**src/rtl/data_sync_buf.sv**
```systemverilog
// Enable synchroniser with level/toggle event detection, word capture, and a small output FIFO.
// Overflow is sticky until cleared; a drop coinciding with a clear keeps the flag set.
module data_sync_buf #(
  parameter int unsigned BUS_WIDTH   = 8,
  parameter int unsigned NUM_STAGES  = 2,
  parameter int unsigned TOGGLE_MODE = 0,
  parameter int unsigned FIFO_DEPTH  = 4
) (
  input  logic                          CLK,
  input  logic                          RST,
  input  logic                          bus_enable,
  input  logic [BUS_WIDTH-1:0]          unsync_bus,
  input  logic                          out_ready,
  input  logic                          clr_ovf,
  output logic                          enable_pulse,
  output logic [BUS_WIDTH-1:0]          sync_bus,
  output logic                          out_valid,
  output logic [BUS_WIDTH-1:0]          out_data,
  output logic [$clog2(FIFO_DEPTH):0]   fifo_count,
  output logic                          overflow
);

  localparam int unsigned PW = $clog2(FIFO_DEPTH);
  localparam int unsigned CW = PW + 1;

  logic [NUM_STAGES-1:0] sync_q, sync_d;
  logic                  prev_q, prev_d;
  logic                  pulse_q, pulse_d;
  logic [BUS_WIDTH-1:0]  sync_bus_q, sync_bus_d;
  logic [BUS_WIDTH-1:0]  out_data_q, out_data_d;
  logic [PW-1:0]         rd_q, rd_d, wr_q, wr_d;
  logic [CW-1:0]         count_q, count_d, avail;
  logic                  valid_q, valid_d;
  logic                  ovf_q, ovf_d;
  logic [BUS_WIDTH-1:0]  mem_q [FIFO_DEPTH];

  logic last, event_c, pop, full, do_push, drop;

  // Synchroniser, event detection and FIFO next-state
  always_comb begin
    sync_d     = {sync_q[NUM_STAGES-2:0], bus_enable};
    last       = sync_q[NUM_STAGES-1];
    prev_d     = last;
    event_c    = (TOGGLE_MODE != 0) ? (last ^ prev_q) : (last & ~prev_q);
    pulse_d    = event_c;
    sync_bus_d = event_c ? unsync_bus : sync_bus_q;

    pop     = valid_q & out_ready;
    full    = (count_q == CW'(FIFO_DEPTH));
    do_push = event_c & (~full | pop);
    drop    = event_c & full & ~pop;
    avail   = count_q - CW'(pop);
    count_d = avail + CW'(do_push);
    rd_d    = rd_q + PW'(pop);
    wr_d    = wr_q + PW'(do_push);
    valid_d = (count_d != '0);

    // Head register: pushed word goes straight to head only when nothing older remains
    out_data_d = out_data_q;
    if (count_d != '0) begin
      out_data_d = (avail == '0) ? unsync_bus : mem_q[rd_d];
    end

    ovf_d = drop | (ovf_q & ~clr_ovf);
  end

  always_ff @(posedge CLK or posedge RST) begin
    if (RST) begin
      sync_q     <= '0;
      prev_q     <= 1'b0;
      pulse_q    <= 1'b0;
      sync_bus_q <= '0;
      out_data_q <= '0;
      rd_q       <= '0;
      wr_q       <= '0;
      count_q    <= '0;
      valid_q    <= 1'b0;
      ovf_q      <= 1'b0;
    end else begin
      sync_q     <= sync_d;
      prev_q     <= prev_d;
      pulse_q    <= pulse_d;
      sync_bus_q <= sync_bus_d;
      out_data_q <= out_data_d;
      rd_q       <= rd_d;
      wr_q       <= wr_d;
      count_q    <= count_d;
      valid_q    <= valid_d;
      ovf_q      <= ovf_d;
    end
  end

  // Storage needs no reset; the pointers and count define what is valid
  always_ff @(posedge CLK) begin
    if (do_push) begin
      mem_q[wr_q] <= unsync_bus;
    end
  end

  assign enable_pulse = pulse_q;
  assign sync_bus     = sync_bus_q;
  assign out_valid    = valid_q;
  assign out_data     = out_data_q;
  assign fifo_count   = count_q;
  assign overflow     = ovf_q;

endmodule

```
**config.mk**
```make
export PLATFORM = asap7
export DESIGN_NAME = data_sync_buf
export DESIGN_NICKNAME = d
export VERILOG_FILES = /design/src/rtl/data_sync_buf.sv
export SDC_FILE = /design/constraint.sdc
export NUM_CORES = 1
export LEC_CHECK = 0
export BUFFER_PORTS_ARGS = -buffer_cell BUFx2_ASAP7_75t_R
export CORE_ASPECT_RATIO = 0.75
export CORE_MARGIN = 1.2
export CORE_UTILIZATION = 53
export CORNER = TC
export DETAILED_ROUTE_END_ITERATION = 10
export PLACE_DENSITY = 0.82
export SYNTH_ARGS = -nofsm -noshare
export SYNTH_HDL_FRONTEND = slang
export SYNTH_SLANG_ARGS = --single-unit
```
**constraint.sdc**
```tcl
# times in ps, capacitances in fF
create_clock -name CLK -period 273 [get_ports CLK]
set_clock_uncertainty 5 [all_clocks]
set_input_delay 40.95 -clock CLK [delete_from_list [all_inputs] [get_ports CLK]]
set_output_delay 40.95 -clock CLK [all_outputs]
set_load 3 [all_outputs]
```
==> results of run 1 <==
## synth_stat cells (2+ instances only)
cell type | number | share of area, %
OA21x2 | 48 | 11
INVx1 | 30 | 2.9
BUFx12f | 2 | 1.1
BUFx6f | 4 | 1.3
OR3x1 | 9 | 1.7
OR4x1 | 9 | 2.0
BUFx2 | 12 | 1.9
AND2x2 | 4 | 0.76
AOI22x1 | 7 | 2.2
AO21x1 | 11 | 2.1
NAND2x1 | 35 | 6.7
AO221x1 | 7 | 2.2
BUFx3 | 5 | 0.95
AND3x1 | 47 | 8.9
DFFASRHQNx1 | 29 | 24
XNOR2x2 | 7 | 2.4
DFFHQNx1 | 32 | 20
OR2x2 | 5 | 0.95
AOI21x1 | 7 | 1.8
AO32x1 | 2 | 0.51
NOR2x1 | 2 | 0.38
INVx2 | 4 | 0.51
## through the flow
step                total power [uW]  setup slack [ps]  area (sq um)  hold slack [ps]  std cells
floorplan                       1216            -27.22         48.13            25.57        358
global placement                1320            -5.591         52.36            41.45        461
detailed placement              1335            -10.57         52.36            41.50        461
CTS                             1542            -4.385         54.95            3.257        484
global route                    1633            -8.672         56.12            2.298        490
finish                          1582            -4.392         56.12           0.8814        490
## sequential cells by signal (all words and copies together) (netlist names)
| signal | count |
|---|---|
| mem_q | 32 |
| out_data | 8 |
| sync_bus | 8 |
| fifo_count | 3 |
| rd_q | 2 |
| sync_q | 2 |
| wr_q | 2 |
| enable_pulse | 1 |
| out_valid | 1 |
| overflow | 1 |
| prev_q | 1 |
## critical path, cell delays in order (launching register included)
cell and delay, ps:
DFFASRHQNx1 76, INVx5 10, OA211x2 42, BUFx6f 21, OR4x1 39, BUFx6f 29
NAND2x1 15, OA21x2 23
## worst paths after layout
path                       slack, ps  depth (start not counted)           from          end
setup reg to reg                  -4                          7  fifo_count[2]  mem_q[2][0]
hold / removal                   0.9                          3            RST  out_data[7]
min in group CLK                   5                          2  unsync_bus[7]  sync_bus[7]
max in group asynchronous        230                          3            RST  sync_bus[0]
setup / recovery                  -4                          7  fifo_count[2]  mem_q[2][0]
hold reg to reg                   41                          1      sync_q[0]    sync_q[1]
## logic make-up (layout without fill, tap and decap cells)
kind of cell / Yosys count / after routing / synth area share, %
AO/OA/AOI/OAI: 87 / 89 / 21.30
XOR/XNOR: 7 / 7 / 2.441
buffers and inverters: 58 / 129 / 8.843
flip-flops: 61 / 61 / 44.18
other: 1 / 29 / 0.09509
AND/OR/NAND/NOR: 116 / 117 / 23.14
## what timing repair did
item                                    4_1_cts  5_1_grt
pin swaps                                     2        8
resized for setup                             7        7
setup buffers                                 2        3
gates cloned                                  2        3
hold endpoints to repair                      2        0
endpoints found under the setup margin       33       39
hold buffers                                  3        0
## routing by layer
layer | up-vias | share of wire (%) | track usage [%]
M1 | 1303 | - | -
M4 | 32 | 14 | 3.716
M5 | 2 | 2.2 | 1.888
M3 | 242 | 44 | 14.37
M6 | 0 | 0.21 | 0
M2 | 1795 | 39 | 20.25
M7 | - | 0 | 0
## cell type report
class	count	share of cell area, %
repair buffers	78	12.00
well taps	58	3.014
multi-input cells	213	40.58
clock inverters	6	0.9873
tie cells	29	2.260
flip-flops and latches	61	36.22
clock buffers	10	2.001
inverters	35	2.936
## power breakdown
part           leakage [uW]  switching [uW]  internal [uW]
clock network       0.00205             111           86.2
logic                0.0286             375            447
registers            0.0126             107            455
==> summary.md, run 1 <==
| Metric | Value |
|---|---|
| Synth Warn # | `1` |
| Wire per inst | `a little under 2 microns` |
| Crit path DAT | `323 ps` |
| First-pass GRT wire length | `1.473 mm` |
| Vias in the first global route | `3095` |
| Cells after Synth | `330` |
| RSZ-0062 raised after global routing | `true` |
| Pleak | `0.04324 uW` |
| CP required | `318 ps` |
| Synthesized cell area | `46.00 sq um` |
| Flops & latches, synth | `61` |
| Fin. max-slew vios | `0` |
| Critical path fanouts, max | `16` |
| Pre-antenna DRT Iters | `6` |
| Status | `finished with violations` |
| Final Setup Violations | `23` |
| Top FF cell, synth | `DFFHQNx1` |
| WL M3 | `roughly 420 microns` |
| Placer Congestion | `0.6155` |
| # H-tree levels | `3` |
| Commonest non-fill, non-tap cells in the layout | `OA21x2, AND3x1, BUFx2` |
| Dpl hpwl | `669.2 microns` |
| CTS tree | `built` |
| Num rows | `29` |
| Antenna cells | `0` |
| Clock latency on the worst-skew pair | `62 ps` |
| Die width | `13.16 microns` |
| Failing checks | `setup timing` |
| Root Driver | `BUFx4` |
| Register area share after synthesis | `44.18%` |
| Cts bufs inserted | `9` |
| CP endpoint kind | `flip-flop` |
| Hold Fails Final Rpt | `0` |
| M2 WL | `370 microns` |
| Initial core utilization | `between 50% and 60%` |
| # DRC | `0` |
| Iter 0 DRT Violations | `114` |
| Die Y | `about 10 microns` |
| Peak VDD IR | `10.88 mV` |
| Gr usage total | `8.202%` |
| IO buf count | `34` |
| FILL cells | `434` |
| Setup TNS | `-51.02 ps` |
| Clk slew on worst S/H paths | `24 ps` |
| Remaining global-route overflow | `0` |
| Syn_area_per_cell | `0.1394 sq um` |
| Fmax | `3.605 GHz` |
| Final #Nets | `440` |
| WS Path Type | `reg -> reg` |
| Actual slew at the worst max-slew pin | `90.16 ps` |
| Netlist cell types | `34` |
| Worst slew margin | `71.83%` |
| Final ANT Viol Nets | `0` |
| Max-Cap Viols | `0` |
| Crit start category | `flip-flop` |
| Hold Path Class | `in -> async` |
| Routed via count | `3374` |
| Commonest non-fill, non-tap cell in the layout | `OA21x2` |
| # clock sinks | `61` |
| Ports | `35` |
| Largest buffer count on any clock path | `2` |
| M4 wire length | `approximately 130 microns` |
| Fin worst setup slack | `-4.392 ps` |
| Period utilisation layout | `101.6%` |
| Register area | `20.32 sq um` |
| WL final | `945 microns` |
| Multi-input gate area | `approximately 23 sq um` |
| P&R area growth vs syn | `22.00%` |
| Minimum clock period | `277.4 ps` |
| Core area | `83.72 sq um` |
| Via density per instance | `6.886` |
| Die area | `between 100 and 150 sq um` |
| Pin count of the biggest net entering global routing | `30` |
| Post-layout util | `about two thirds` |
| Share of layout cells above drive strength 1 | `41.20%` |
| Post-synth ARST share | `47.54%` |
| PwrDens | `28180 nW/um^2` |
Note: power is estimated with default switching activity, not from simulation.
==> run 2: changes to the inputs <==
--- a/config.mk
+++ b/config.mk
@@ -11,7 +11,8 @@
 export CORE_UTILIZATION = 53
 export CORNER = TC
 export DETAILED_ROUTE_END_ITERATION = 10
-export PLACE_DENSITY = 0.82
+export PLACE_DENSITY = 0.87
+export SETUP_SLACK_MARGIN = 20.0
 export SYNTH_ARGS = -nofsm -noshare
 export SYNTH_HDL_FRONTEND = slang
 export SYNTH_SLANG_ARGS = --single-unit
==> run 2 against run 1 <==
  * The flow still finishes with violations (setup timing)
  * Die area unchanged
  * Worst hold slack better by 2.1 ps
  * Non-clock buffer count up 7
  * Cell count up 1.6%
  * Combinational power up 5.6%
  * Global-route usage up 0.85 points
  * Sequential share of layout area down 1.2 points
  * First-iteration DRC count up 22%
  * Via count up 5.0%
  * Total power up 4.2%
  * Critical path depth unchanged
  * Sequential cell count unchanged
  * Highest routed layer is now M5
==> summary.md, run 2 (synthesized netlist as in run 1, its figures left out) <==
| Metric | Value |
|---|---|
| Status | `finished with violations (unchanged)` |
| Failing checks | `setup timing (unchanged)` |
| CP required | `319 ps (was 318 ps)` |
| Top reg by flops | `mem_q (unchanged)` |
| Clock latency on the worst-skew pair | `63 ps (was 62 ps)` |
| Bufs and invs on worst path | `2 (was 3)` |
| Commonest non-fill, non-tap cell in the layout | `OA21x2 (unchanged)` |
| CP endpoint kind | `flip-flop (unchanged)` |
| CP max-delay cell | `DFFASRHQNx1 (unchanged)` |
| Hold Path Class | `in -> async (unchanged)` |
| CP peak stage delay | `64 ps (was 76 ps)` |
| Routed via count | `3542 (was 3374)` |
| Family with the most delay on the worst path | `simple AND/OR/NAND/NOR gates (was flip-flops)` |
| Worst R2R Path Depth | `7 (unchanged)` |
| Commonest non-fill, non-tap cells in the layout | `OA21x2, AND3x1, BUFx3 (was OA21x2, AND3x1, BUFx2)` |
| Initial core utilization | `54.95% (unchanged)` |
| M2 WL | `383 microns (was 370 microns)` |
| Gr usage total | `9.048% (was 8.202%)` |
| WL final | `1.021 mm (was 945 microns)` |
| Place WS | `-8.534 ps (was -10.57 ps)` |
| Multi-input gate area | `23.34 sq um (was 22.77 sq um)` |
| FILL cells | `376 (was 434)` |
| Wire per inst | `2.050 microns (was 1.929 microns)` |
| Via density per instance | `7.112 (was 6.886)` |
| Finished Cell Area | `57.97 sq um (was 56.12 sq um)` |
| Num rows | `29 (unchanged)` |
| Minimum clock period | `284.3 ps (was 277.4 ps)` |
| Placer Congestion | `0.6027 (was 0.6155)` |
| Fin. max-slew vios | `0 (unchanged)` |
| Setup TNS | `-147.4 ps (was -51.02 ps)` |
| Fmax | `3.517 GHz (was 3.605 GHz)` |
| Period utilisation layout | `104.2% (was 101.6%)` |
| Clk slew on worst S/H paths | `23 ps (was 24 ps)` |
| Pin count of the biggest net entering global routing | `30 (unchanged)` |
| Cell count along the critical path | `7 (unchanged)` |
| Dpl hpwl | `639.9 microns (was 669.2 microns)` |
| Post-layout util | `69.24% (was 67.03%)` |
| Peak VDD IR | `11.16 mV (was 10.88 mV)` |
| RSZ-0062 raised after global routing | `true (unchanged)` |
| Ports | `35 (unchanged)` |
| Cts bufs inserted | `9 (unchanged)` |
| CTS tree | `built (unchanged)` |
| Largest buffer count on any clock path | `2 (unchanged)` |
| P&R area growth vs syn | `26.02% (was 22.00%)` |
| Critical path fanouts, max | `16 (unchanged)` |
| Pleak | `0.04616 uW (was 0.04324 uW)` |
| # H-tree levels | `3 (unchanged)` |
| Share of layout cells above drive strength 1 | `44.32% (was 41.20%)` |
| Max-Cap Viols | `0 (unchanged)` |
| PwrDens | `28420 nW/um^2 (was 28180 nW/um^2)` |
| Final Setup Violations | `30 (was 23)` |
| Remaining global-route overflow | `0 (unchanged)` |
| Final #Nets | `448 (was 440)` |
| Total power | `1647 uW (was 1582 uW)` |
| M4 wire length | `150 microns (was 132 microns)` |
| Register area | `20.32 sq um (unchanged)` |
| Post-Place Cell Area | `52.43 sq um (was 52.36 sq um)` |
| Die Y | `10.47 microns (unchanged)` |
| WL M3 | `463 microns (was 419 microns)` |
| Core area | `83.72 sq um (unchanged)` |
| # clock sinks | `61 (unchanged)` |
| Root Driver | `BUFx4 (unchanged)` |
| Die width | `13.16 microns (unchanged)` |
| Pre-antenna DRT Iters | `5 (was 6)` |
| Crit start category | `flip-flop (unchanged)` |
| Iter 0 DRT Violations | `139 (was 114)` |
| Worst slew margin | `70.78% (was 71.83%)` |
| Final ANT Viol Nets | `0 (unchanged)` |
| Crit path DAT | `330 ps (was 323 ps)` |
| First-pass GRT wire length | `1.616 mm (was 1.473 mm)` |
| Actual slew at the worst max-slew pin | `93.49 ps (was 90.16 ps)` |
| IO buf count | `34 (unchanged)` |
| Hold Fails Final Rpt | `0 (unchanged)` |
| # DRC | `0 (unchanged)` |
| Critical path's most frequent cell | `BUFx6f (unchanged)` |
| Cell Chain, Critical Path | `AND2x2 -> OA211x2 -> BUFx6f -> OR4x1 -> BUFx6f -> NAND2x1 -> OA21x2 (was INVx5 -> OA211x2 -> BUFx6f -> OR4x1 -> BUFx6f -> NAND2x1 -> OA21x2)` |
| Fin worst setup slack | `-11.35 ps (was -4.392 ps)` |
| Max FFs per register | `32 (unchanged)` |
| Vias in the first global route | `3210 (was 3095)` |
| Antenna cells | `0 (unchanged)` |
| Die area | `137.7 sq um (unchanged)` |
| WS Path Type | `reg -> reg (unchanged)` |
run 2: changes by cell type in the layout (fill, tap and decap cells not counted), sizes merged:
cell	previous run	this run
OR2	5	6
INV	41	39
BUF	88	96
CKINVDC	0	1
run 2: per-layer routing:
metal | part of all wire [%] | GRT usage [%]
M7 | 0 | 0
M6 | 0 | 0
M5 | 2.4 | 2.308
M4 | 15 | 4.110
M3 | 45 | 17.01
M2 | 38 | 20.83
run 2: area by class of cell:
type	count	share of cell area (%)
tie cells	29	2.188
repair buffers	85	13.20
inverters	35	2.892
flip-flops and latches	61	35.06
clock inverters	5	1.182
clock buffers	11	2.289
multi-input cells	214	40.27
well taps	58	2.918
run 2: metrics by stage:
stage          hold slack, ps  instances
6_report                3.007        498
3_3_place_gp            41.48        459
4_1_cts                 2.078        494
2_1_floorplan           25.57        358
3_5_place_dp            41.43        459
5_1_grt                0.4670        498
run 2: worst paths after layout:
path                       slack (ps)     endpoint          start
setup / recovery                  -11  mem_q[2][3]  fifo_count[0]
hold / removal                      3  out_data[7]            RST
setup reg to reg                  -11  mem_q[2][3]  fifo_count[0]
hold reg to reg                    43    sync_q[1]      sync_q[0]
max in group asynchronous         229  sync_bus[6]            RST
min in group CLK                    4  sync_bus[7]  unsync_bus[7]
run 2: worst register-to-register path, stage by stage, from the launching register on:
cell and delay (ps):
DFFASRHQNx1 64, AND2x2 27, OA211x2 39, BUFx6f 21, OR4x1 39, BUFx6f 27, NAND2x1 28, OA21x2 23
run 2: where the power goes:
group	switching [uW]	internal [uW]	total, uW
registers	112	455	566
clock network	112	100	212
logic	393	476	869
run 2: repair_timing:
action	in CTS	in global routing
hold buffers	3	0
endpoints found under the hold margin	2	0
pin swaps	8	10
setup buffers	11	3
cloned	5	1
endpoints found under the setup margin	41	44
gates resized for setup	15	12
==> run 3: changes to the inputs <==
==> config.mk (replaced) <==
export PLATFORM = asap7
export DESIGN_NAME = data_sync_buf
export DESIGN_NICKNAME = d
export VERILOG_FILES = /design/src/rtl/data_sync_buf.sv
export SDC_FILE = /design/constraint.sdc
export NUM_CORES = 1
export LEC_CHECK = 0
export CORE_ASPECT_RATIO = 0.75
export CORE_MARGIN = 1.2
export CORE_UTILIZATION = 58
export CORNER = TC
export CTS_BUF_LIST = BUFx4_ASAP7_75t_R BUFx8_ASAP7_75t_R
export DETAILED_ROUTE_END_ITERATION = 10
export DONT_BUFFER_PORTS = 1
export PLACE_DENSITY = 0.89
export SETUP_SLACK_MARGIN = 20.0
export SYNTH_ARGS = -nofsm -noshare
export SYNTH_HDL_FRONTEND = slang
export SYNTH_SLANG_ARGS = --single-unit
==> run 3 against run 2 <==
  * The flow still finishes with violations (setup timing)
  * Global-route usage grew 0.92 points
  * Sequential share of layout area rose by 1.0 points
  * Maximum frequency grew 0.49%
  * Critical path type unchanged
==> summary.md, run 3 (synthesized netlist as in run 1, its figures left out) <==
| Metric | Value |
|---|---|
| Status | `finished with violations (unchanged)` |
| Failing checks | `setup timing (unchanged)` |
| Pleak | `0.04565 uW (was 0.04616 uW)` |
| # clock sinks | `61 (unchanged)` |
| Pre-antenna DRT Iters | `4 (was 5)` |
| RSZ-0062 raised after global routing | `true (unchanged)` |
| Cell Chain, Critical Path | `INVx5 -> OA211x2 -> BUFx6f -> OR4x1 -> BUFx6f -> NAND2x1 -> OA21x2 (was AND2x2 -> OA211x2 -> BUFx6f -> OR4x1 -> BUFx6f -> NAND2x1 -> OA21x2)` |
| Hold Path Class | `in -> async (unchanged)` |
| CTS tree | `built (unchanged)` |
| Period utilisation layout | `103.7% (was 104.2%)` |
| Max FFs per register | `32 (unchanged)` |
| Remaining global-route overflow | `0 (unchanged)` |
| Dpl hpwl | `646.3 microns (was 639.9 microns)` |
| Clk slew on worst S/H paths | `24 ps (was 23 ps)` |
| P&R area growth vs syn | `22.50% (was 26.02%)` |
| CP endpoint kind | `flip-flop (unchanged)` |
| Setup TNS | `-154.3 ps (was -147.4 ps)` |
| WL M3 | `473 microns (was 463 microns)` |
| Iter 0 DRT Violations | `105 (was 139)` |
| Min Hold Slack | `1.908 ps (was 3.007 ps)` |
| Ports | `35 (unchanged)` |
| Actual slew at the worst max-slew pin | `88.49 ps (was 93.49 ps)` |
| M4 wire length | `161 microns (was 150 microns)` |
| Placer Congestion | `0.6226 (was 0.6027)` |
| Initial core utilization | `59.62% (was 54.95%)` |
| Final ANT Viol Nets | `0 (unchanged)` |
| Vias in the first global route | `3114 (was 3210)` |
| Final #Nets | `421 (was 448)` |
| Commonest non-fill, non-tap cells in the layout | `OA21x2, AND3x1, DFFHQNx1 (was OA21x2, AND3x1, BUFx3)` |
| Die Y | `10.11 microns (was 10.47 microns)` |
| Final Setup Violations | `25 (was 30)` |
| # DRC | `0 (unchanged)` |
| Routed via count | `3398 (was 3542)` |
| First-pass GRT wire length | `1.621 mm (was 1.616 mm)` |
| Via density per instance | `7.245 (was 7.112)` |
| Worst slew margin | `72.35% (was 70.78%)` |
| Gr usage total | `9.973% (was 9.048%)` |
| WL final | `1.011 mm (was 1.021 mm)` |
| Family with the most delay on the worst path | `flip-flops (was simple AND/OR/NAND/NOR gates)` |
| Wire per inst | `2.156 microns (was 2.050 microns)` |
| PwrDens | `28370 nW/um^2 (was 28420 nW/um^2)` |
| Max-Cap Viols | `0 (unchanged)` |
| Peak VDD IR | `10.47 mV (was 11.16 mV)` |
| Num rows | `28 (was 29)` |
| IO buf count | `0 (was 34)` |
| Fin worst setup slack | `-9.966 ps (was -11.35 ps)` |
| Pin count of the biggest net entering global routing | `30 (unchanged)` |
| Fin. max-slew vios | `0 (unchanged)` |
| Die area | `128.3 sq um (was 137.7 sq um)` |
| CP max-delay cell | `DFFASRHQNx1 (unchanged)` |
| Die width | `12.68 microns (was 13.16 microns)` |
| Critical path fanouts, max | `16 (unchanged)` |
| CP peak stage delay | `76 ps (was 64 ps)` |
| Crit start category | `flip-flop (unchanged)` |
| WS Path Type | `reg -> reg (unchanged)` |
| Share of layout cells above drive strength 1 | `42.86% (was 44.32%)` |
| Crit path DAT | `329 ps (was 330 ps)` |
| Critical path's most frequent cell | `BUFx6f (unchanged)` |
| Bufs and invs on worst path | `3 (was 2)` |
| Root Driver | `BUFx4 (unchanged)` |
| Hold Fails Final Rpt | `0 (unchanged)` |
| Total power | `1599 uW (was 1647 uW)` |
| # H-tree levels | `3 (unchanged)` |
| Antenna cells | `0 (unchanged)` |
| Largest buffer count on any clock path | `2 (unchanged)` |
| Cts bufs inserted | `9 (unchanged)` |
| CP required | `319 ps (about the same)` |
| Top reg by flops | `mem_q (unchanged)` |
| Place WS | `-13.50 ps (was -8.534 ps)` |
| Post-layout util | `73.03% (was 69.24%)` |
| Commonest non-fill, non-tap cell in the layout | `OA21x2 (unchanged)` |
| M2 WL | `353 microns (was 383 microns)` |
| Minimum clock period | `283.0 ps (was 284.3 ps)` |
| Fmax | `3.534 GHz (was 3.517 GHz)` |
| Core area | `77.16 sq um (was 83.72 sq um)` |
| Clock latency on the worst-skew pair | `63 ps (about the same)` |
[run 3: cell types whose count changed in the layout (fill, tap and decap cells not counted), sizes merged]
cell     previous run  this run
INV                39        42
BUF                96        68
AO21               12        11
CKINVDC             1         0
[run 3: final cells by class]
type	instances	area [sq um]
clock buffers	9	0.9185
repair buffers	59	6.065
well taps	56	1.633
flip-flops and latches	61	20.32
inverters	35	1.691
fillers	325	20.81
multi-input cells	213	23.84
clock inverters	7	0.6124
tie cells	29	1.268
[run 3: worst reg2reg max path, stage delays in order, from the launching register on]
cell         delay [ps]
DFFASRHQNx1          76
INVx5                11
OA211x2              43
BUFx6f               22
OR4x1                38
BUFx6f               29
NAND2x1              22
OA21x2               25
[run 3: where the power goes]
part	switching, uW	total, uW	leakage (uW)	internal, uW
combinational	391	846	0.0312	455
clock	110	181	0.00179	71.3
sequential	117	572	0.0126	455
[run 3: per-layer routing]
metal | part of all wire (%) | vias to the layer above | track usage (%)
M1 | - | 1264 | -
M2 | 35 | 1826 | 22.97
M3 | 47 | 278 | 18.72
M4 | 16 | 30 | 4.441
M5 | 2.2 | 0 | 2.611
M6 | 0 | 0 | 0
M7 | 0 | - | 0
[run 3: timing repair]
| item | CTS | global route |
|---|---|---|
| gates resized for setup | 31 | 11 |
| setup buffers | 7 | 3 |
| endpoints found under the hold margin | 79 | 0 |
| setup endpoints to repair | 42 | 43 |
| gates cloned | 3 | 0 |
| pin swaps | 26 | 14 |
| hold buffers | 14 | 0 |
[run 3: path summary, 6_finish.rpt]
check | from | to | slack (ps) | cells past startpoint
setup / recovery | fifo_count[2] | mem_q[0][3] | -10 | 7
hold / removal | RST | out_data[4] | 2 | 3
setup reg to reg | fifo_count[2] | mem_q[0][3] | -10 | 7
hold reg to reg | sync_q[0] | sync_q[1] | 42 | 1
max in group asynchronous | RST | sync_bus[0] | 231 | 3
min in group CLK | unsync_bus[4] | sync_bus[4] | 5 | 2
[run 3: per-stage QoR]
step	instances	cell area, sq um
after global routing	469	56.35
final	469	56.35
after detailed placement	426	50.04
after CTS	466	55.46
after global placement	426	50.04
after floorplan	358	48.29
